[src/rtl/rvfi_commit_tracker_pkg.sv]
// rvfi_tracker_pkg
// Shared types and helpers for the RVFI commit tracker.
//   tracker_state_e : FSM encoding, also exported on state_o
//   GOOD_MAGIC      : default pass pattern written by test programs
//   FAIL_MAGIC      : default fail pattern written by test programs
//   popcount        : ones count over up to MAX_LANES commit bits
package rvfi_tracker_pkg;

    typedef enum logic [1:0] {
        RUN     = 2'd0,
        DRAIN   = 2'd1,
        HALTED  = 2'd2,
        TIMEOUT = 2'd3
    } tracker_state_e;

    localparam logic [31:0] GOOD_MAGIC = 32'h600D600D;
    localparam logic [31:0] FAIL_MAGIC = 32'h0000000F;

    localparam int MAX_LANES = 4;

    function automatic logic [2:0] popcount(input logic [MAX_LANES-1:0] bits);
        logic [2:0] n;
        n = '0;
        for (int i = 0; i < MAX_LANES; i++) begin
            n = n + {2'b00, bits[i]};
        end
        return n;
    endfunction

endpackage

[src/rtl/rvfi_commit_tracker_if.sv]
// rvfi_commit_tracker_if
// Bundles the commit request side and the RVFI result side of the tracker.
//   commit_valid   : per-lane retire request, lane 0 oldest
//   commit_stall   : global stall
//   watch_data     : packed watched register values
//   commit_o       : effective commit per lane
//   order_o        : packed order number per lane
//   commit_count_o : total effective commits
//   halt_o         : sticky halt
//   timeout_o      : sticky watchdog trip
//   state_o        : FSM state for debug
// master = the side driving requests, slave = the tracker.
interface rvfi_commit_tracker_if #(
    parameter int NUM_LANES = 2,
    parameter int XLEN      = 32,
    parameter int NUM_WATCH = 2,
    parameter int ORDER_W   = 64
);
    logic [NUM_LANES-1:0]         commit_valid;
    logic                         commit_stall;
    logic [NUM_WATCH*XLEN-1:0]    watch_data;
    logic [NUM_LANES-1:0]         commit_o;
    logic [NUM_LANES*ORDER_W-1:0] order_o;
    logic [ORDER_W-1:0]           commit_count_o;
    logic                         halt_o;
    logic                         timeout_o;
    logic [1:0]                   state_o;

    modport master (
        output commit_valid, commit_stall, watch_data,
        input  commit_o, order_o, commit_count_o, halt_o, timeout_o, state_o
    );

    modport slave (
        input  commit_valid, commit_stall, watch_data,
        output commit_o, order_o, commit_count_o, halt_o, timeout_o, state_o
    );
endinterface

[src/rtl/rvfi_commit_tracker_lane_order_gen.sv]
// lane_order_gen
// Combinational order numbering: each lane gets base plus the number of
// effective commits in the older (lower-index) lanes.
//   base   : order number of the first commit this cycle
//   commit : effective commit per lane
//   order  : packed order number per lane
module lane_order_gen
    import rvfi_tracker_pkg::*;
#(
    parameter int NUM_LANES = 2,
    parameter int ORDER_W   = 64
) (
    input  logic [ORDER_W-1:0]           base,
    input  logic [NUM_LANES-1:0]         commit,
    output logic [NUM_LANES*ORDER_W-1:0] order
);
    logic [MAX_LANES-1:0] commit_ext;

    assign commit_ext = MAX_LANES'(commit);

    for (genvar i = 0; i < NUM_LANES; i++) begin : g_lane
        // Keep only the lanes older than lane i.
        localparam logic [MAX_LANES-1:0] OLDER = MAX_LANES'((1 << i) - 1);
        assign order[i*ORDER_W +: ORDER_W] = base + ORDER_W'(popcount(commit_ext & OLDER));
    end
endmodule

[src/rtl/rvfi_commit_tracker.sv]
// rvfi_commit_tracker
// Multi-lane RVFI commit/order tracker with sticky halt detection on magic
// register values, a post-halt drain window and an optional idle watchdog.
//   clk : clock
//   rst : asynchronous active-high reset
//   bus : rvfi_commit_tracker_if.slave (requests in, commit/order/halt out)
// Optional feature macro: RVFI_WATCHDOG_EN enables the idle counter, the
// TIMEOUT state and timeout_o. Without it timeout_o is tied low.
//
// state   | meaning
// RUN     | normal retire, watching for a halt pattern
// DRAIN   | halt seen, commits still counted for HALT_DRAIN cycles
// HALTED  | terminal, all commits blocked
// TIMEOUT | terminal, watchdog tripped, all commits blocked
module rvfi_commit_tracker
    import rvfi_tracker_pkg::*;
#(
    parameter int               NUM_LANES      = 2,
    parameter int               XLEN           = 32,
    parameter int               NUM_WATCH      = 2,
    parameter int               ORDER_W        = 64,
    parameter logic [XLEN-1:0]  HALT_MAGIC0    = XLEN'(GOOD_MAGIC),
    parameter logic [XLEN-1:0]  HALT_MAGIC1    = XLEN'(FAIL_MAGIC),
    parameter int               HALT_DRAIN     = 4,
    parameter int               TIMEOUT_CYCLES = 100000
) (
    input  logic                  clk,
    input  logic                  rst,
    rvfi_commit_tracker_if.slave  bus
);
    localparam int DRAIN_W = (HALT_DRAIN > 1) ? $clog2(HALT_DRAIN) : 1;

    tracker_state_e       state, state_nxt;
    logic [DRAIN_W-1:0]   drain_cnt, drain_cnt_nxt;
    logic [ORDER_W-1:0]   base;
    logic [NUM_LANES-1:0] commit;
    logic                 match;
    logic                 idle_trip;
    logic                 halt_q;

    // rst is folded in so commit_o reads 0 throughout reset.
    assign commit = bus.commit_valid &
                    {NUM_LANES{~bus.commit_stall & ~rst & ((state == RUN) || (state == DRAIN))}};

    always_comb begin
        match = 1'b0;
        for (int w = 0; w < NUM_WATCH; w++) begin
            if ((bus.watch_data[w*XLEN +: XLEN] == HALT_MAGIC0) ||
                (bus.watch_data[w*XLEN +: XLEN] == HALT_MAGIC1)) begin
                match = 1'b1;
            end
        end
    end

`ifdef RVFI_WATCHDOG_EN
    localparam int IDLE_W = $clog2(TIMEOUT_CYCLES + 1);

    logic [IDLE_W-1:0] idle_cnt;

    always_ff @(posedge clk or posedge rst) begin
        if (rst) begin
            idle_cnt <= '0;
        end else if (state == RUN) begin
            if (|commit) begin
                idle_cnt <= '0;
            end else if (idle_cnt != '1) begin
                idle_cnt <= idle_cnt + 1'b1;
            end
        end
    end

    assign idle_trip = (state == RUN) && !(|commit) &&
                       (idle_cnt == IDLE_W'(TIMEOUT_CYCLES - 1));
`else
    localparam int unused_timeout_cycles = TIMEOUT_CYCLES;

    assign idle_trip = 1'b0;
`endif

    always_ff @(posedge clk or posedge rst) begin
        if (rst) begin
            state     <= RUN;
            drain_cnt <= '0;
        end else begin
            state     <= state_nxt;
            drain_cnt <= drain_cnt_nxt;
        end
    end

    always_comb begin
        state_nxt     = state;
        drain_cnt_nxt = drain_cnt;
        case (state)
            RUN: begin
                // A halt match takes priority over a simultaneous watchdog trip.
                if (match) begin
                    if (HALT_DRAIN == 0) begin
                        state_nxt = HALTED;
                    end else begin
                        state_nxt     = DRAIN;
                        drain_cnt_nxt = DRAIN_W'(HALT_DRAIN - 1);
                    end
                end else if (idle_trip) begin
                    state_nxt = TIMEOUT;
                end
            end
            DRAIN: begin
                if (drain_cnt == '0) begin
                    state_nxt = HALTED;
                end else begin
                    drain_cnt_nxt = drain_cnt - 1'b1;
                end
            end
            default: ;
        endcase
    end

    always_ff @(posedge clk or posedge rst) begin
        if (rst) begin
            base   <= '0;
            halt_q <= 1'b0;
        end else begin
            base   <= base + ORDER_W'(popcount(MAX_LANES'(commit)));
            halt_q <= (state == HALTED) || (state == TIMEOUT);
        end
    end

`ifdef RVFI_WATCHDOG_EN
    logic timeout_q;

    always_ff @(posedge clk or posedge rst) begin
        if (rst) begin
            timeout_q <= 1'b0;
        end else begin
            timeout_q <= (state == TIMEOUT);
        end
    end

    assign bus.timeout_o = timeout_q;
`else
    assign bus.timeout_o = 1'b0;
`endif

    lane_order_gen #(
        .NUM_LANES (NUM_LANES),
        .ORDER_W   (ORDER_W)
    ) u_lane_order_gen (
        .base   (base),
        .commit (commit),
        .order  (bus.order_o)
    );

    assign bus.commit_o       = commit;
    assign bus.commit_count_o = base;
    assign bus.halt_o         = halt_q;
    assign bus.state_o        = state;
endmodule

[src/flat_wrapper.sv]
// flat-port wrapper written by rule: the top's interface ports become plain ports
module rvfi_commit_tracker_flat import rvfi_tracker_pkg::*;
#(
    parameter int               NUM_LANES      = 2,
    parameter int               XLEN           = 32,
    parameter int               NUM_WATCH      = 2,
    parameter int               ORDER_W        = 64,
    parameter logic [XLEN-1:0]  HALT_MAGIC0    = XLEN'(GOOD_MAGIC),
    parameter logic [XLEN-1:0]  HALT_MAGIC1    = XLEN'(FAIL_MAGIC),
    parameter int               HALT_DRAIN     = 4,
    parameter int               TIMEOUT_CYCLES = 100000
)
  (clk, rst, bus_commit_valid, bus_commit_stall, bus_watch_data, bus_commit_o, bus_order_o, bus_commit_count_o, bus_halt_o, bus_timeout_o, bus_state_o);
  rvfi_commit_tracker_if #(.NUM_LANES(NUM_LANES), .XLEN(XLEN), .NUM_WATCH(NUM_WATCH), .ORDER_W(ORDER_W)) bus_i ();
  input  logic clk;
  input  logic rst;
  input wire logic [$bits(bus_i.commit_valid)-1:0] bus_commit_valid;
  input wire logic [$bits(bus_i.commit_stall)-1:0] bus_commit_stall;
  input wire logic [$bits(bus_i.watch_data)-1:0] bus_watch_data;
  output wire logic [$bits(bus_i.commit_o)-1:0] bus_commit_o;
  output wire logic [$bits(bus_i.order_o)-1:0] bus_order_o;
  output wire logic [$bits(bus_i.commit_count_o)-1:0] bus_commit_count_o;
  output wire logic [$bits(bus_i.halt_o)-1:0] bus_halt_o;
  output wire logic [$bits(bus_i.timeout_o)-1:0] bus_timeout_o;
  output wire logic [$bits(bus_i.state_o)-1:0] bus_state_o;
  assign bus_i.commit_valid = bus_commit_valid;
  assign bus_i.commit_stall = bus_commit_stall;
  assign bus_i.watch_data = bus_watch_data;
  assign bus_commit_o = bus_i.commit_o;
  assign bus_order_o = bus_i.order_o;
  assign bus_commit_count_o = bus_i.commit_count_o;
  assign bus_halt_o = bus_i.halt_o;
  assign bus_timeout_o = bus_i.timeout_o;
  assign bus_state_o = bus_i.state_o;
  rvfi_commit_tracker #(.NUM_LANES(NUM_LANES), .XLEN(XLEN), .NUM_WATCH(NUM_WATCH), .ORDER_W(ORDER_W), .HALT_MAGIC0(HALT_MAGIC0), .HALT_MAGIC1(HALT_MAGIC1), .HALT_DRAIN(HALT_DRAIN), .TIMEOUT_CYCLES(TIMEOUT_CYCLES)) u_core (.clk(clk), .rst(rst), .bus(bus_i));
endmodule
[config.mk]
export PLATFORM = ihp-sg13g2
export DESIGN_NAME = rvfi_commit_tracker_flat
export DESIGN_NICKNAME = d
export VERILOG_FILES = /design/src/rtl/rvfi_commit_tracker_pkg.sv /design/src/rtl/rvfi_commit_tracker_if.sv /design/src/rtl/rvfi_commit_tracker_lane_order_gen.sv /design/src/rtl/rvfi_commit_tracker.sv /design/src/flat_wrapper.sv
export SDC_FILE = /design/constraint.sdc
export NUM_CORES = 1
export LEC_CHECK = 0
export BUFFER_PORTS_ARGS = -buffer_cell sg13g2_buf_2
export CELL_PAD_IN_SITES_DETAIL_PLACEMENT = 0
export CELL_PAD_IN_SITES_GLOBAL_PLACEMENT = 2
export CORE_MARGIN = 24
export CORE_UTILIZATION = 30
export CTS_BUF_LIST = sg13g2_buf_16
export DETAILED_ROUTE_END_ITERATION = 10
export PLACE_DENSITY = 0.91
export SLEW_MARGIN = 20
export SYNTH_ARGS = -nofsm -noshare
export SYNTH_HDL_FRONTEND = slang
export SYNTH_SLANG_ARGS = --single-unit
[constraint.sdc]
create_clock -name clk -period 4.61 [get_ports clk]
set_clock_uncertainty 0.2 [all_clocks]
set_input_delay 0.922 -clock clk [delete_from_list [all_inputs] [get_ports clk]]
set_output_delay 0.922 -clock clk [all_outputs]
set_load 0.02 [all_outputs]
==> results of run 1 <==
registers in the layout (all words and copies together), names as in the netlist:
register	cells
u_core.bus.halt_o	1
u_core.drain_cnt	2
u_core.bus.state_o	2
u_core.bus.commit_count_o	64
cell families after synthesis:
group | count (synthesis) | synth area share [%]
AND/OR/NAND/NOR | 305 | 30.6
buffers and inverters | 139 | 13.7
XOR/XNOR | 126 | 19.1
flip-flops | 69 | 35.3
AO/OA/AOI/OAI | 12 | 1.27
other | 1 | 0.0758
worst max-delay path by stage:
stage / start / end / slack, ps / cells after the start
2_1_floorplan: bus_commit_stall / bus_order_o[114] / 1630 / 6
3_3_place_gp: bus_commit_stall / bus_order_o[90] / 1060 / 8
3_5_place_dp: bus_commit_stall / bus_order_o[90] / 1000 / 8
4_1_cts: bus_commit_stall / bus_order_o[90] / 990 / 8
5_1_grt: bus_commit_stall / bus_order_o[90] / 830 / 8
6_report: bus_commit_stall / bus_order_o[90] / 1000 / 8
layer usage:
metal / GRT usage [%] / vias up
Metal5: 0 / -
Metal2: 18.6 / 2395
Metal4: 0.119 / 3
Metal1: - / 2630
Metal3: 13.3 / 115
cells in the mapped netlist (all sizes together) (2+ instances only):
| master | count | area, µm² |
|---|---|---|
| nand2 | 46 | 337 |
| and4 | 12 | 174 |
| a21oi | 4 | 41.7 |
| a22oi | 2 | 21.7 |
| nand3 | 42 | 381 |
| dfrbpq | 69 | 3380 |
| or2 | 5 | 47.2 |
| nand4 | 45 | 490 |
| nor3 | 43 | 397 |
| xnor2 | 65 | 943 |
| and3 | 13 | 165 |
| nor4 | 35 | 425 |
| buf | 122 | 1220 |
| and2 | 15 | 136 |
| nor2 | 41 | 301 |
| xor2 | 61 | 885 |
| inv | 17 | 92.5 |
| o21ai | 5 | 45.4 |
| nand2b | 6 | 54.4 |
stage by stage:
step	total power (W)	utilization (%)	hold WS (ps)
2_1_floorplan	0.000848	-	59.2
3_3_place_gp	0.000884	35.7	93.4
3_5_place_dp	0.000884	35.7	108
4_1_cts	0.00165	38.4	116
5_1_grt	0.00168	38.4	139
6_report	0.00164	38.4	112
area by class of cell:
| class | count | area, µm² | area share (%) |
|---|---|---|---|
| tie | 1 | 7.26 | 0.0609 |
| clock buffer | 17 | 771 | 6.47 |
| timing repair buffer | 308 | 2720 | 22.8 |
| inverter | 17 | 92.5 | 0.777 |
| clock inverter | 11 | 59.9 | 0.503 |
| sequential | 69 | 3380 | 28.4 |
| multi-input combinational | 443 | 4880 | 41.0 |
worst register-to-register path, stage by stage, from the launching register on:
cell	delay, ps
dfrbpq_1	270
and2_1	190
and4_1	200
buf_1	160
buf_1	160
nand4_1	580
nor4_1	290
xnor2_1	150
report_power, final:
group	internal (W)	switching [W]
Sequential	0.000808	0.00000543
Combinational	0.0000293	0.0000341
Clock	0.000538	0.000228
Total	0.00138	0.000268
==> out/qor.yml, run 1 <==
hold_path:
  holdPathEnd: "u_core.bus.commit_count_o[30]$_DFF_PP0_"
  holdPathStages: 1
  hold_path.class: "register to register"
  hp-start: "u_core.bus.commit_count_o[30]$_DFF_PP0_"
die:
  coreArea_um2: 31000
  die_x_um: 227
  row_count: 46
  die-area_um2: 51400
  chipHeight_um: 227
  num_tap_cells: 0
  initial_core_util_pct: 30.9
  ioPinCount: 267
yosys:
  seq_area_frac_synth_pct: 35.3
  synth_seq_cells: 69
  synth_warnings: 1
  synth_flop_cell: "dfrbpq_1"
  netlist_area_um2: 9580
  syn-num-nets: 721
  synth_cell_types: 32
  synth_cells: 652
  syn_area_per_cell_um2: 14.7
global_routing:
  grt_pass1_vias: 5390
  grt_use_total_pct: 7.86
  grt_overflow: 0
  antenna_found_initial: 0
  grt_max_degree: 17
  grt_pass1_wl_um: 43900
worst_setup_path:
  crit_slowest_cell: "nand4_1"
  cp.arrival_ps: 2480
  worst-r2r-cell-count: 7
  worst_setup_path_start_kind: "input port"
  timing.rr.start: "u_core.bus.commit_count_o[5]$_DFF_PP0_"
  worstReg2RegEnd: "u_core.bus.commit_count_o[50]$_DFF_PP0_"
  required_ps: 3490
  setup.worst_path.end_class: "output port"
  rrSetupSlack_ps: 2290
  crit_family: "simple AND/OR/NAND/NOR gates"
  crit_type: "input port to output port"
  cpPeakStageDelay_ps: 470
  crit_buf_inv: 3
  worst-path-max-fanout: 6
  cp_cell_sequence: "buf_2 > nor3_1 > and2_1 > nand4_1 > buf_1 > nor3_1 > xor2_1 > buf_2"
route:
  drtPass1Iterations: 4
  route.metal4.wl_um: 806
  via_count: 5143
  wl_metal3_um: 14600
  drtIter0Drc: 294
  wl_metal2_um: 15600
  top_layer: "Metal5"
  post_drt_wl_per_cell_um: 35.8
  drcViolationCount: 0
  postRouteAntennaNets: 0
  routed_via_density: 5.94
  routed_wl_um: 31000
final_layout:
  final_cell_area_um2: 11900
  final_common_cell: "buf_2"
  num-fill-cells: 2005
  drive_gt1_share_pct: 33.6
  n_antenna_cell: 0
  layout_common_cells: "265 x buf_2, 69 x dfrbpq_1, 65 x xnor2_1"
  nets: 926
  area.growth.synth_to_final_pct: 24.3
  fin_cells: 866
placed_design:
  post-dp-hpwl_um: 26000
  place_area_um2: 11100
  io_buffer_count: 265
  dp_cells: 838
  dp_slack_ps: 1000
  globalplace.congestion: 0.602
cts:
  clock_latency_ps: 210
  clk_pin_slew_worst_paths_ps: 20
  cts_max_level: 4
  clock-sinks: 69
  post-cts-setup-buffer-count: 0
  clockBufferDepth: 2
  cts_tree: "done"
  postCtsHoldBufs: 0
  cts_resized: 0
  root_buffer: "buf_16"
  cts_buffers: 17
sta:
  hold_viol: 0
  period_needed_ps: 3610
  setup_viol: 0
  fanout_violations: 1
  period_share_pct: 78.2
  setup_slack_ps: 1000
  worst_pin_slew_ps: 677
  max_clock_freq_mhz: 277
  slew_violations: 0
  slew_headroom_pct: 73.0
  setup_tns_ps: 0
  rsz0062_at_grt: "false"
pwr:
  power_density_nw_per_um2: 138
  power.leakage_nw: 1260
  vdd_drop_max_mv: 4.34
status:
  status: "finished with violations"
  violations: "fanout limit"
run:
  maxCapViolCount: 0
Power figures use the tool's default switching activity.
==> inputs of run 2 (changes only) <==
ABC_AREA = 1   (was default)
CORE_UTILIZATION = 25   (was 30)
PLACE_DENSITY = 0.85   (was 0.91)
clock period = 3.07 ns   (was 4.61 ns; I/O delays follow)
==> run 2 against run 1 <==
Largest cell class unchanged. Global-route usage fell by 0.70 points. Via count shrank 2.4%. Cell count grew 7.9%. Core utilization fell by 4.0 points. The flow still finishes with violations (fanout limit).
==> out/qor.yml, run 2 <==
status:
  status: "finished with violations"
  violations: "fanout limit"
placed_design:
  dp_cells: 894  # +6.7%
  place_area_um2: 11100  # +0.30%
  post-dp-hpwl_um: 27500  # +5.6%
  io_buffer_count: 265  # unchanged
  dp_slack_ps: -12.6  # -1020 ps
  globalplace.congestion: 0.558  # -7.2%
yosys:
  synth_cells: 669  # +2.6%
  synth_flop_cell: "dfrbpq_1"
  synth_seq_cells: 69  # unchanged
  synth_area_leaders: "dfrbpq_1 37%, xnor2_1 18%, inv_1 5.7%, nand2_1 5.5%, buf_1 5.4%"
  synth_warnings: 1  # unchanged
  syn-num-nets: 738  # +2.4%
  netlist_area_um2: 9020  # -5.8%
  post-synth-top-count-cell: "xnor2_1"
  synth_top_area_cell: "dfrbpq_1"
  synthMuxAreaShare_pct: 0  # unchanged
  synth_cell_types: 31  # -3.1%
  synth-xor-area-share_pct: 18.7  # -0.43 points
  synth_comb_area_leader: "simple AND/OR/NAND/NOR gates"
  synth-compound-area-share_pct: 1.69  # +0.42 points
  synth_common_cells: "112 x xnor2_1, 94 x inv_1, 69 x dfrbpq_1, 69 x nand2_1, 67 x buf_1"
  synthSimpleGateAreaFrac_pct: 30.2  # -0.44 points
  syn_area_per_cell_um2: 13.5  # -8.2%
  synth_top_area_share_pct: 37.5  # +2.2 points
  seq_area_frac_synth_pct: 37.5  # +2.2 points
hold_path:
  holdPathStages: 0  # -1
  hp-start: "u_core.bus.state_o[1]$_DFFE_PP0P_"
  hold_path.class: "register to register"
  holdPathEnd: "u_core.bus.halt_o$_DFF_PP0_"
sta:
  period_share_pct: 94.0
  worst_pin_slew_ps: 386  # -291 ps
  slew_violations: 0  # unchanged
  setup_viol: 0  # unchanged
  rsz0062_at_grt: "true"
  hold_viol: 0  # unchanged
  period_needed_ps: 2890
  slew_headroom_pct: 84.6  # +12 points
  fanout_violations: 1  # unchanged
  max_clock_freq_mhz: 347
  setup_slack_ps: 184  # -820 ps
route:
  via_count: 5022  # -2.4%
  wl_metal2_um: 15700  # +1.1%
  wl_metal3_um: 14800  # +1.6%
  post_drt_wl_per_cell_um: 33.6  # -6.0%
  drtPass1Iterations: 4  # unchanged
  routed_via_density: 5.38  # -9.5%
  routed_wl_um: 31400  # +1.3%
  drcViolationCount: 0  # unchanged
  route.metal4.wl_um: 812  # +0.74%
  postRouteAntennaNets: 0  # unchanged
  drtIter0Drc: 195  # -34%
die:
  row_count: 49  # +6.5%
  coreArea_um2: 35100  # +13%
  ioPinCount: 267  # unchanged
  initial_core_util_pct: 25.7  # -5.2 points
  die-area_um2: 56600  # +10%
  die_x_um: 238  # +5.0%
  num_tap_cells: 0  # unchanged
  chipHeight_um: 238  # +5.0%
final_layout:
  drive_gt1_share_pct: 34.7  # +1.1 points
  area.growth.synth_to_final_pct: 33.9
  final_cell_area_um2: 12100  # +1.4%
  nets: 994  # +7.3%
  fin_cells: 934  # +7.9%
  layout_common_cells: "265 x buf_2, 112 x xnor2_1, 105 x inv_1"
  n_antenna_cell: 0  # unchanged
  largest_reg_flops: 64  # unchanged
  final_common_cell: "buf_2"
  final_util_pct: 34.4  # -4.0 points
cts:
  cts_max_level: 4  # unchanged
  clock-sinks: 69  # unchanged
  postCtsHoldBufs: 0  # unchanged
  cts_buffers: 17  # unchanged
  clk_pin_slew_worst_paths_ps: 20  # about the same
  cts_tree: "done"
  clock_latency_ps: 220  # about the same
  root_buffer: "buf_16"
  clockBufferDepth: 2  # unchanged
worst_setup_path:
  worst-path-max-fanout: 5  # -1
  worstReg2RegEnd: "u_core.bus.commit_count_o[57]$_DFF_PP0_"
  required_ps: 2260  # -1230 ps
  setup.worst_path.end_class: "output port"
  timing.rr.start: "u_core.bus.commit_count_o[5]$_DFF_PP0_"
  cp.arrival_ps: 2070  # -410 ps
  rrSetupSlack_ps: 940  # -1350 ps
  crit_type: "input port to output port"
  worst-r2r-cell-count: 11  # +4
  worst_setup_path_start_kind: "input port"
pwr:
  power_w: 0.00242  # +47%
  power.leakage_nw: 1490  # +18%
  vdd_drop_max_mv: 9.31  # +110%
  power_density_nw_per_um2: 200  # +45%
global_routing:
  grt_use_total_pct: 7.15  # -0.70 points
  grt_pass1_vias: 5379  # -0.20%
  antenna_found_initial: 0  # unchanged
  grt_overflow: 0  # unchanged
  grt_pass1_wl_um: 44400  # +0.92%
  grt_max_degree: 17  # unchanged
run:
  maxCapViolCount: 0  # unchanged
==> run 2: kinds of logic after synthesis <==
kind of cell,count (synthesis)
AO/OA/AOI/OAI,16
AND/OR/NAND/NOR,299
other,1
flip-flops,69
XOR/XNOR,116
buffers and inverters,168
==> run 2: per-stage QoR <==
step / hold WS (ps) / TNS [ps]
detailed placement: 62.0 / -12.6
floorplan: 69.3 / 0
CTS: 69.4 / 0
global route: 86.1 / -15.6
finish: 67.3 / 0
global placement: 56.9 / 0
==> run 2: area by class of cell <==
type                       count  area [µm²]
multi-input combinational    431        4570
clock inverter                11        59.9
clock buffer                  17         771
sequential                    69        3380
inverter                      99         559
tie                            1        7.26
timing repair buffer         306        2730
fill                        2377       23000
==> run 2: worst max path at each step <==
stage	start	to	slack, ps	cells past startpoint
floorplan	rst	bus_order_o[115]	70	13
global placement	rst	bus_order_o[113]	30	13
detailed placement	rst	bus_order_o[113]	-10	13
CTS	u_core.bus.commit_count_o[3]$_DFF_PP0_	bus_order_o[123]	120	11
global route	bus_commit_stall	bus_order_o[115]	-20	15
finish	bus_commit_stall	bus_order_o[97]	180	14
==> run 2: power breakdown <==
| part | total (W) | internal (W) | switching (W) |
|---|---|---|---|
| logic | 0.0000825 | 0.0000389 | 0.0000435 |
| registers | 0.00118 | 0.00118 | 0.00000691 |
| clock network | 0.00115 | 0.000808 | 0.000343 |
==> run 2: repair_timing <==
action | 4_1_cts | 5_1_grt
gates resized for setup | 0 | 5
pin swaps | 1 | 8
setup buffers | 2 | 10
endpoints found under the setup margin | 1 | 12
==> run 2: worst max-delay path: stages <==
cell and delay, ps:
buf_8 60, nor2_2 60, nand2_2 80, nor2_2 80, nand3_1 120, nor2_2 110
nand2_2 130, nor2_2 90, inv_1 50, nor2_1 130, nand2_2 130, nor3_1 160
xnor2_1 130, buf_2 130
==> run 2: layer usage <==
layer / global-route usage, % / share of wire, % / vias up
Metal4: 0 / 2.6 / 2
Metal2: 16.9 / 50 / 2295
Metal5: 0 / 0.064 / -
Metal1: - / - / 2662
Metal3: 12.1 / 47 / 63
==> inputs of run 3 (changes only) <==
ABC_AREA = 0   (was 1)
CORE_UTILIZATION = 27   (was 25)
PLACE_DENSITY = 0.86   (was 0.85)
==> run 3 against run 2 <==
Sequential share of layout area is 0.20 points higher. The run still ends with fanout limit unresolved. Cell count is 6.2% lower. Fmax is 0.67% higher. Design area is 0.72% lower. Largest cell class unchanged. Combinational power is 17% higher.
==> out/qor.yml, run 3 (synthesis results as in run 1) <==
worst_setup_path:
  required_ps: 2260  # about the same
  worst_setup_path_start_kind: "register"
  cp.arrival_ps: 2050  # -20 ps
  setup.worst_path.end_class: "output port"
  rrSetupSlack_ps: 960  # +20 ps
  worstReg2RegEnd: "u_core.bus.commit_count_o[35]$_DFF_PP0_"
  timing.rr.start: "u_core.bus.commit_count_o[5]$_DFF_PP0_"
  cpPeakStageDelay_ps: 420  # +260 ps
  crit_slowest_cell: "nand4_1"
  crit_buf_inv: 2  # -1
  crit_type: "register to output port"
  crit_family: "simple AND/OR/NAND/NOR gates"
  crit_top_cell: "nand4_1"
  worst-r2r-cell-count: 7  # -4
  cp_cell_sequence: "buf_1 > nand4_1 > nor4_1 > nand4_1 > nor3_1 > xor2_1 > buf_2"
  worst-path-max-fanout: 5  # unchanged
die:
  initial_core_util_pct: 27.5  # +1.8 points
  die-area_um2: 55900  # -1.4%
  num_tap_cells: 0  # unchanged
  coreArea_um2: 34900  # -0.76%
  ioPinCount: 267  # unchanged
  chipHeight_um: 236  # -0.68%
  die_x_um: 236  # -0.68%
  row_count: 49  # unchanged
route:
  postRouteAntennaNets: 0  # unchanged
  routed_wl_um: 31700  # +0.83%
  post_drt_wl_per_cell_um: 36.2  # +7.5%
  drtPass1Iterations: 6  # +2
  drcViolationCount: 0  # unchanged
  drtIter0Drc: 270  # +38%
  routed_via_density: 5.80  # +7.9%
  via_count: 5083  # +1.2%
cts:
  cts_tree: "done"
  cts_max_level: 4  # unchanged
  cts_resized: 0  # unchanged
  root_buffer: "buf_16"
  clockBufferDepth: 2  # unchanged
  clock-sinks: 69  # unchanged
  clock_latency_ps: 230  # about the same
  clk_pin_slew_worst_paths_ps: 20  # about the same
  post-cts-setup-buffer-count: 0  # -2
  postCtsHoldBufs: 0  # unchanged
  cts_buffers: 17  # unchanged
final_layout:
  layout_common_cells: "265 x buf_2, 69 x dfrbpq_1, 65 x xnor2_1"
  final_common_cell: "buf_2"
  nets: 936  # -5.8%
  drive_gt1_share_pct: 33.3  # -1.4 points
  largest_reg_flops: 64  # unchanged
  n_antenna_cell: 0  # unchanged
  area.growth.synth_to_final_pct: 25.2
placed_design:
  dp_slack_ps: 302  # +314 ps
  globalplace.congestion: 0.618  # +11%
  post-dp-hpwl_um: 26700  # -2.7%
  io_buffer_count: 265  # unchanged
global_routing:
  grt_pass1_vias: 5435  # +1.0%
  antenna_found_initial: 0  # unchanged
  grt_overflow: 0  # unchanged
  grt_pass1_wl_um: 44200  # -0.46%
  grt_use_total_pct: 7.39  # +0.23 points
  grt_max_degree: 17  # unchanged
pwr:
  seq_power_share_pct: 49.5  # +0.6 points
  switching_share_pct: 16.2  # -0.039 points
  vdd_drop_max_mv: 12.0  # +29%
  power_w: 0.00247  # +2.0%
  switchingPower_w: 0.000401  # +1.7%
  power_density_nw_per_um2: 206  # +2.7%
  p_comb_share_pct: 3.9  # +0.5 points
  p_clk_share_pct: 46.5  # -1.1 points
  p_int_w: 0.00207  # +2.0%
  power.leakage_nw: 1490  # -0.45%
sta:
  fanout_violations: 1  # unchanged
  slew_headroom_pct: 83.3  # -1.3 points
  worst_pin_slew_ps: 419  # +33.2 ps
  hold_viol: 0  # unchanged
  period_share_pct: 93.4  # -0.63 points
  period_needed_ps: 2870  # -19.2 ps
  setup_tns_ps: 0  # unchanged
  rsz0062_at_grt: "false"
  setup_viol: 0  # unchanged
  setup_slack_ps: 203  # +19.2 ps
  slew_violations: 0  # unchanged
  max_clock_freq_mhz: 349  # +0.67%
hold_path:
  hold_path.class: "register to register"
  hp-start: "u_core.bus.commit_count_o[63]$_DFF_PP0_"
  holdPathStages: 1  # +1
  holdPathEnd: "u_core.bus.commit_count_o[63]$_DFF_PP0_"
status:
  violations: "fanout limit"
  status: "finished with violations"
run:
  maxCapViolCount: 0  # unchanged
run 3: cell types whose count changed in the layout (fill, tap and decap cells not counted), sizes merged, moves of 11 or more:
cell / previous run / this run
inv: 110 / 28
xor2: 4 / 61
xnor2: 112 / 65
nand2: 81 / 46
nor2: 65 / 41
nand4: 26 / 45
nand3: 28 / 42
and4: 0 / 12
buf: 323 / 335
and3: 2 / 13
run 3: routing by layer:
metal   global-route usage [%]  vias up  routed length, µm
Metal5                       0        -                 14
Metal4                  0.0707        2                841
Metal3                    13.1      108              15800
Metal2                    16.7     2332              15100
Metal1                       -     2641                  -
run 3: layout make-up:
| class | count | area, µm² |
|---|---|---|
| Sequential cell | 69 | 3380 |
| Timing Repair Buffer | 318 | 2800 |
| Tie cell | 1 | 7.26 |
| Fill cell | 2344 | 22900 |
| Clock inverter | 11 | 59.9 |
| Multi-Input combinational cell | 443 | 4880 |
| Clock buffer | 17 | 771 |
| Inverter | 17 | 92.5 |
run 3: power groups by stage:
stage | clock, W | combinational, W | sequential [W]
finish | 0.00115 | 0.0000969 | 0.00122
global route | 0.00120 | 0.000105 | 0.00122
CTS | 0.00116 | 0.0000985 | 0.00122
detailed placement | 0 | 0.0000983 | 0.00123
global placement | 0 | 0.0000970 | 0.00123
floorplan | 0 | 0.0000392 | 0.00123
run 3: how the worst max path moves through the flow:
stage / startpoint / endpoint / cells after the start
final: u_core.bus.commit_count_o[22]$_DFF_PP0_ / bus_order_o[125] / 7
after global routing: u_core.bus.commit_count_o[14]$_DFF_PP0_ / bus_order_o[111] / 8
after CTS: u_core.bus.commit_count_o[22]$_DFF_PP0_ / bus_order_o[125] / 7
after detailed placement: bus_commit_stall / bus_order_o[111] / 9
after global placement: bus_commit_stall / bus_order_o[111] / 9
after floorplan: bus_commit_stall / bus_order_o[114] / 6
run 3: per-stage QoR:
| step | area, µm² | hold WS [ps] | std cells | utilization [%] |
|---|---|---|---|---|
| after floorplan | 9580 | 59.2 | 652 | - |
| after detailed placement | 11200 | 110 | 848 | 32.0 |
| after global placement | 11200 | 96.6 | 848 | 32.0 |
| after CTS | 12000 | 121 | 876 | 34.4 |
| after global routing | 12000 | 137 | 876 | 34.4 |
| final | 12000 | 117 | 876 | 34.4 |
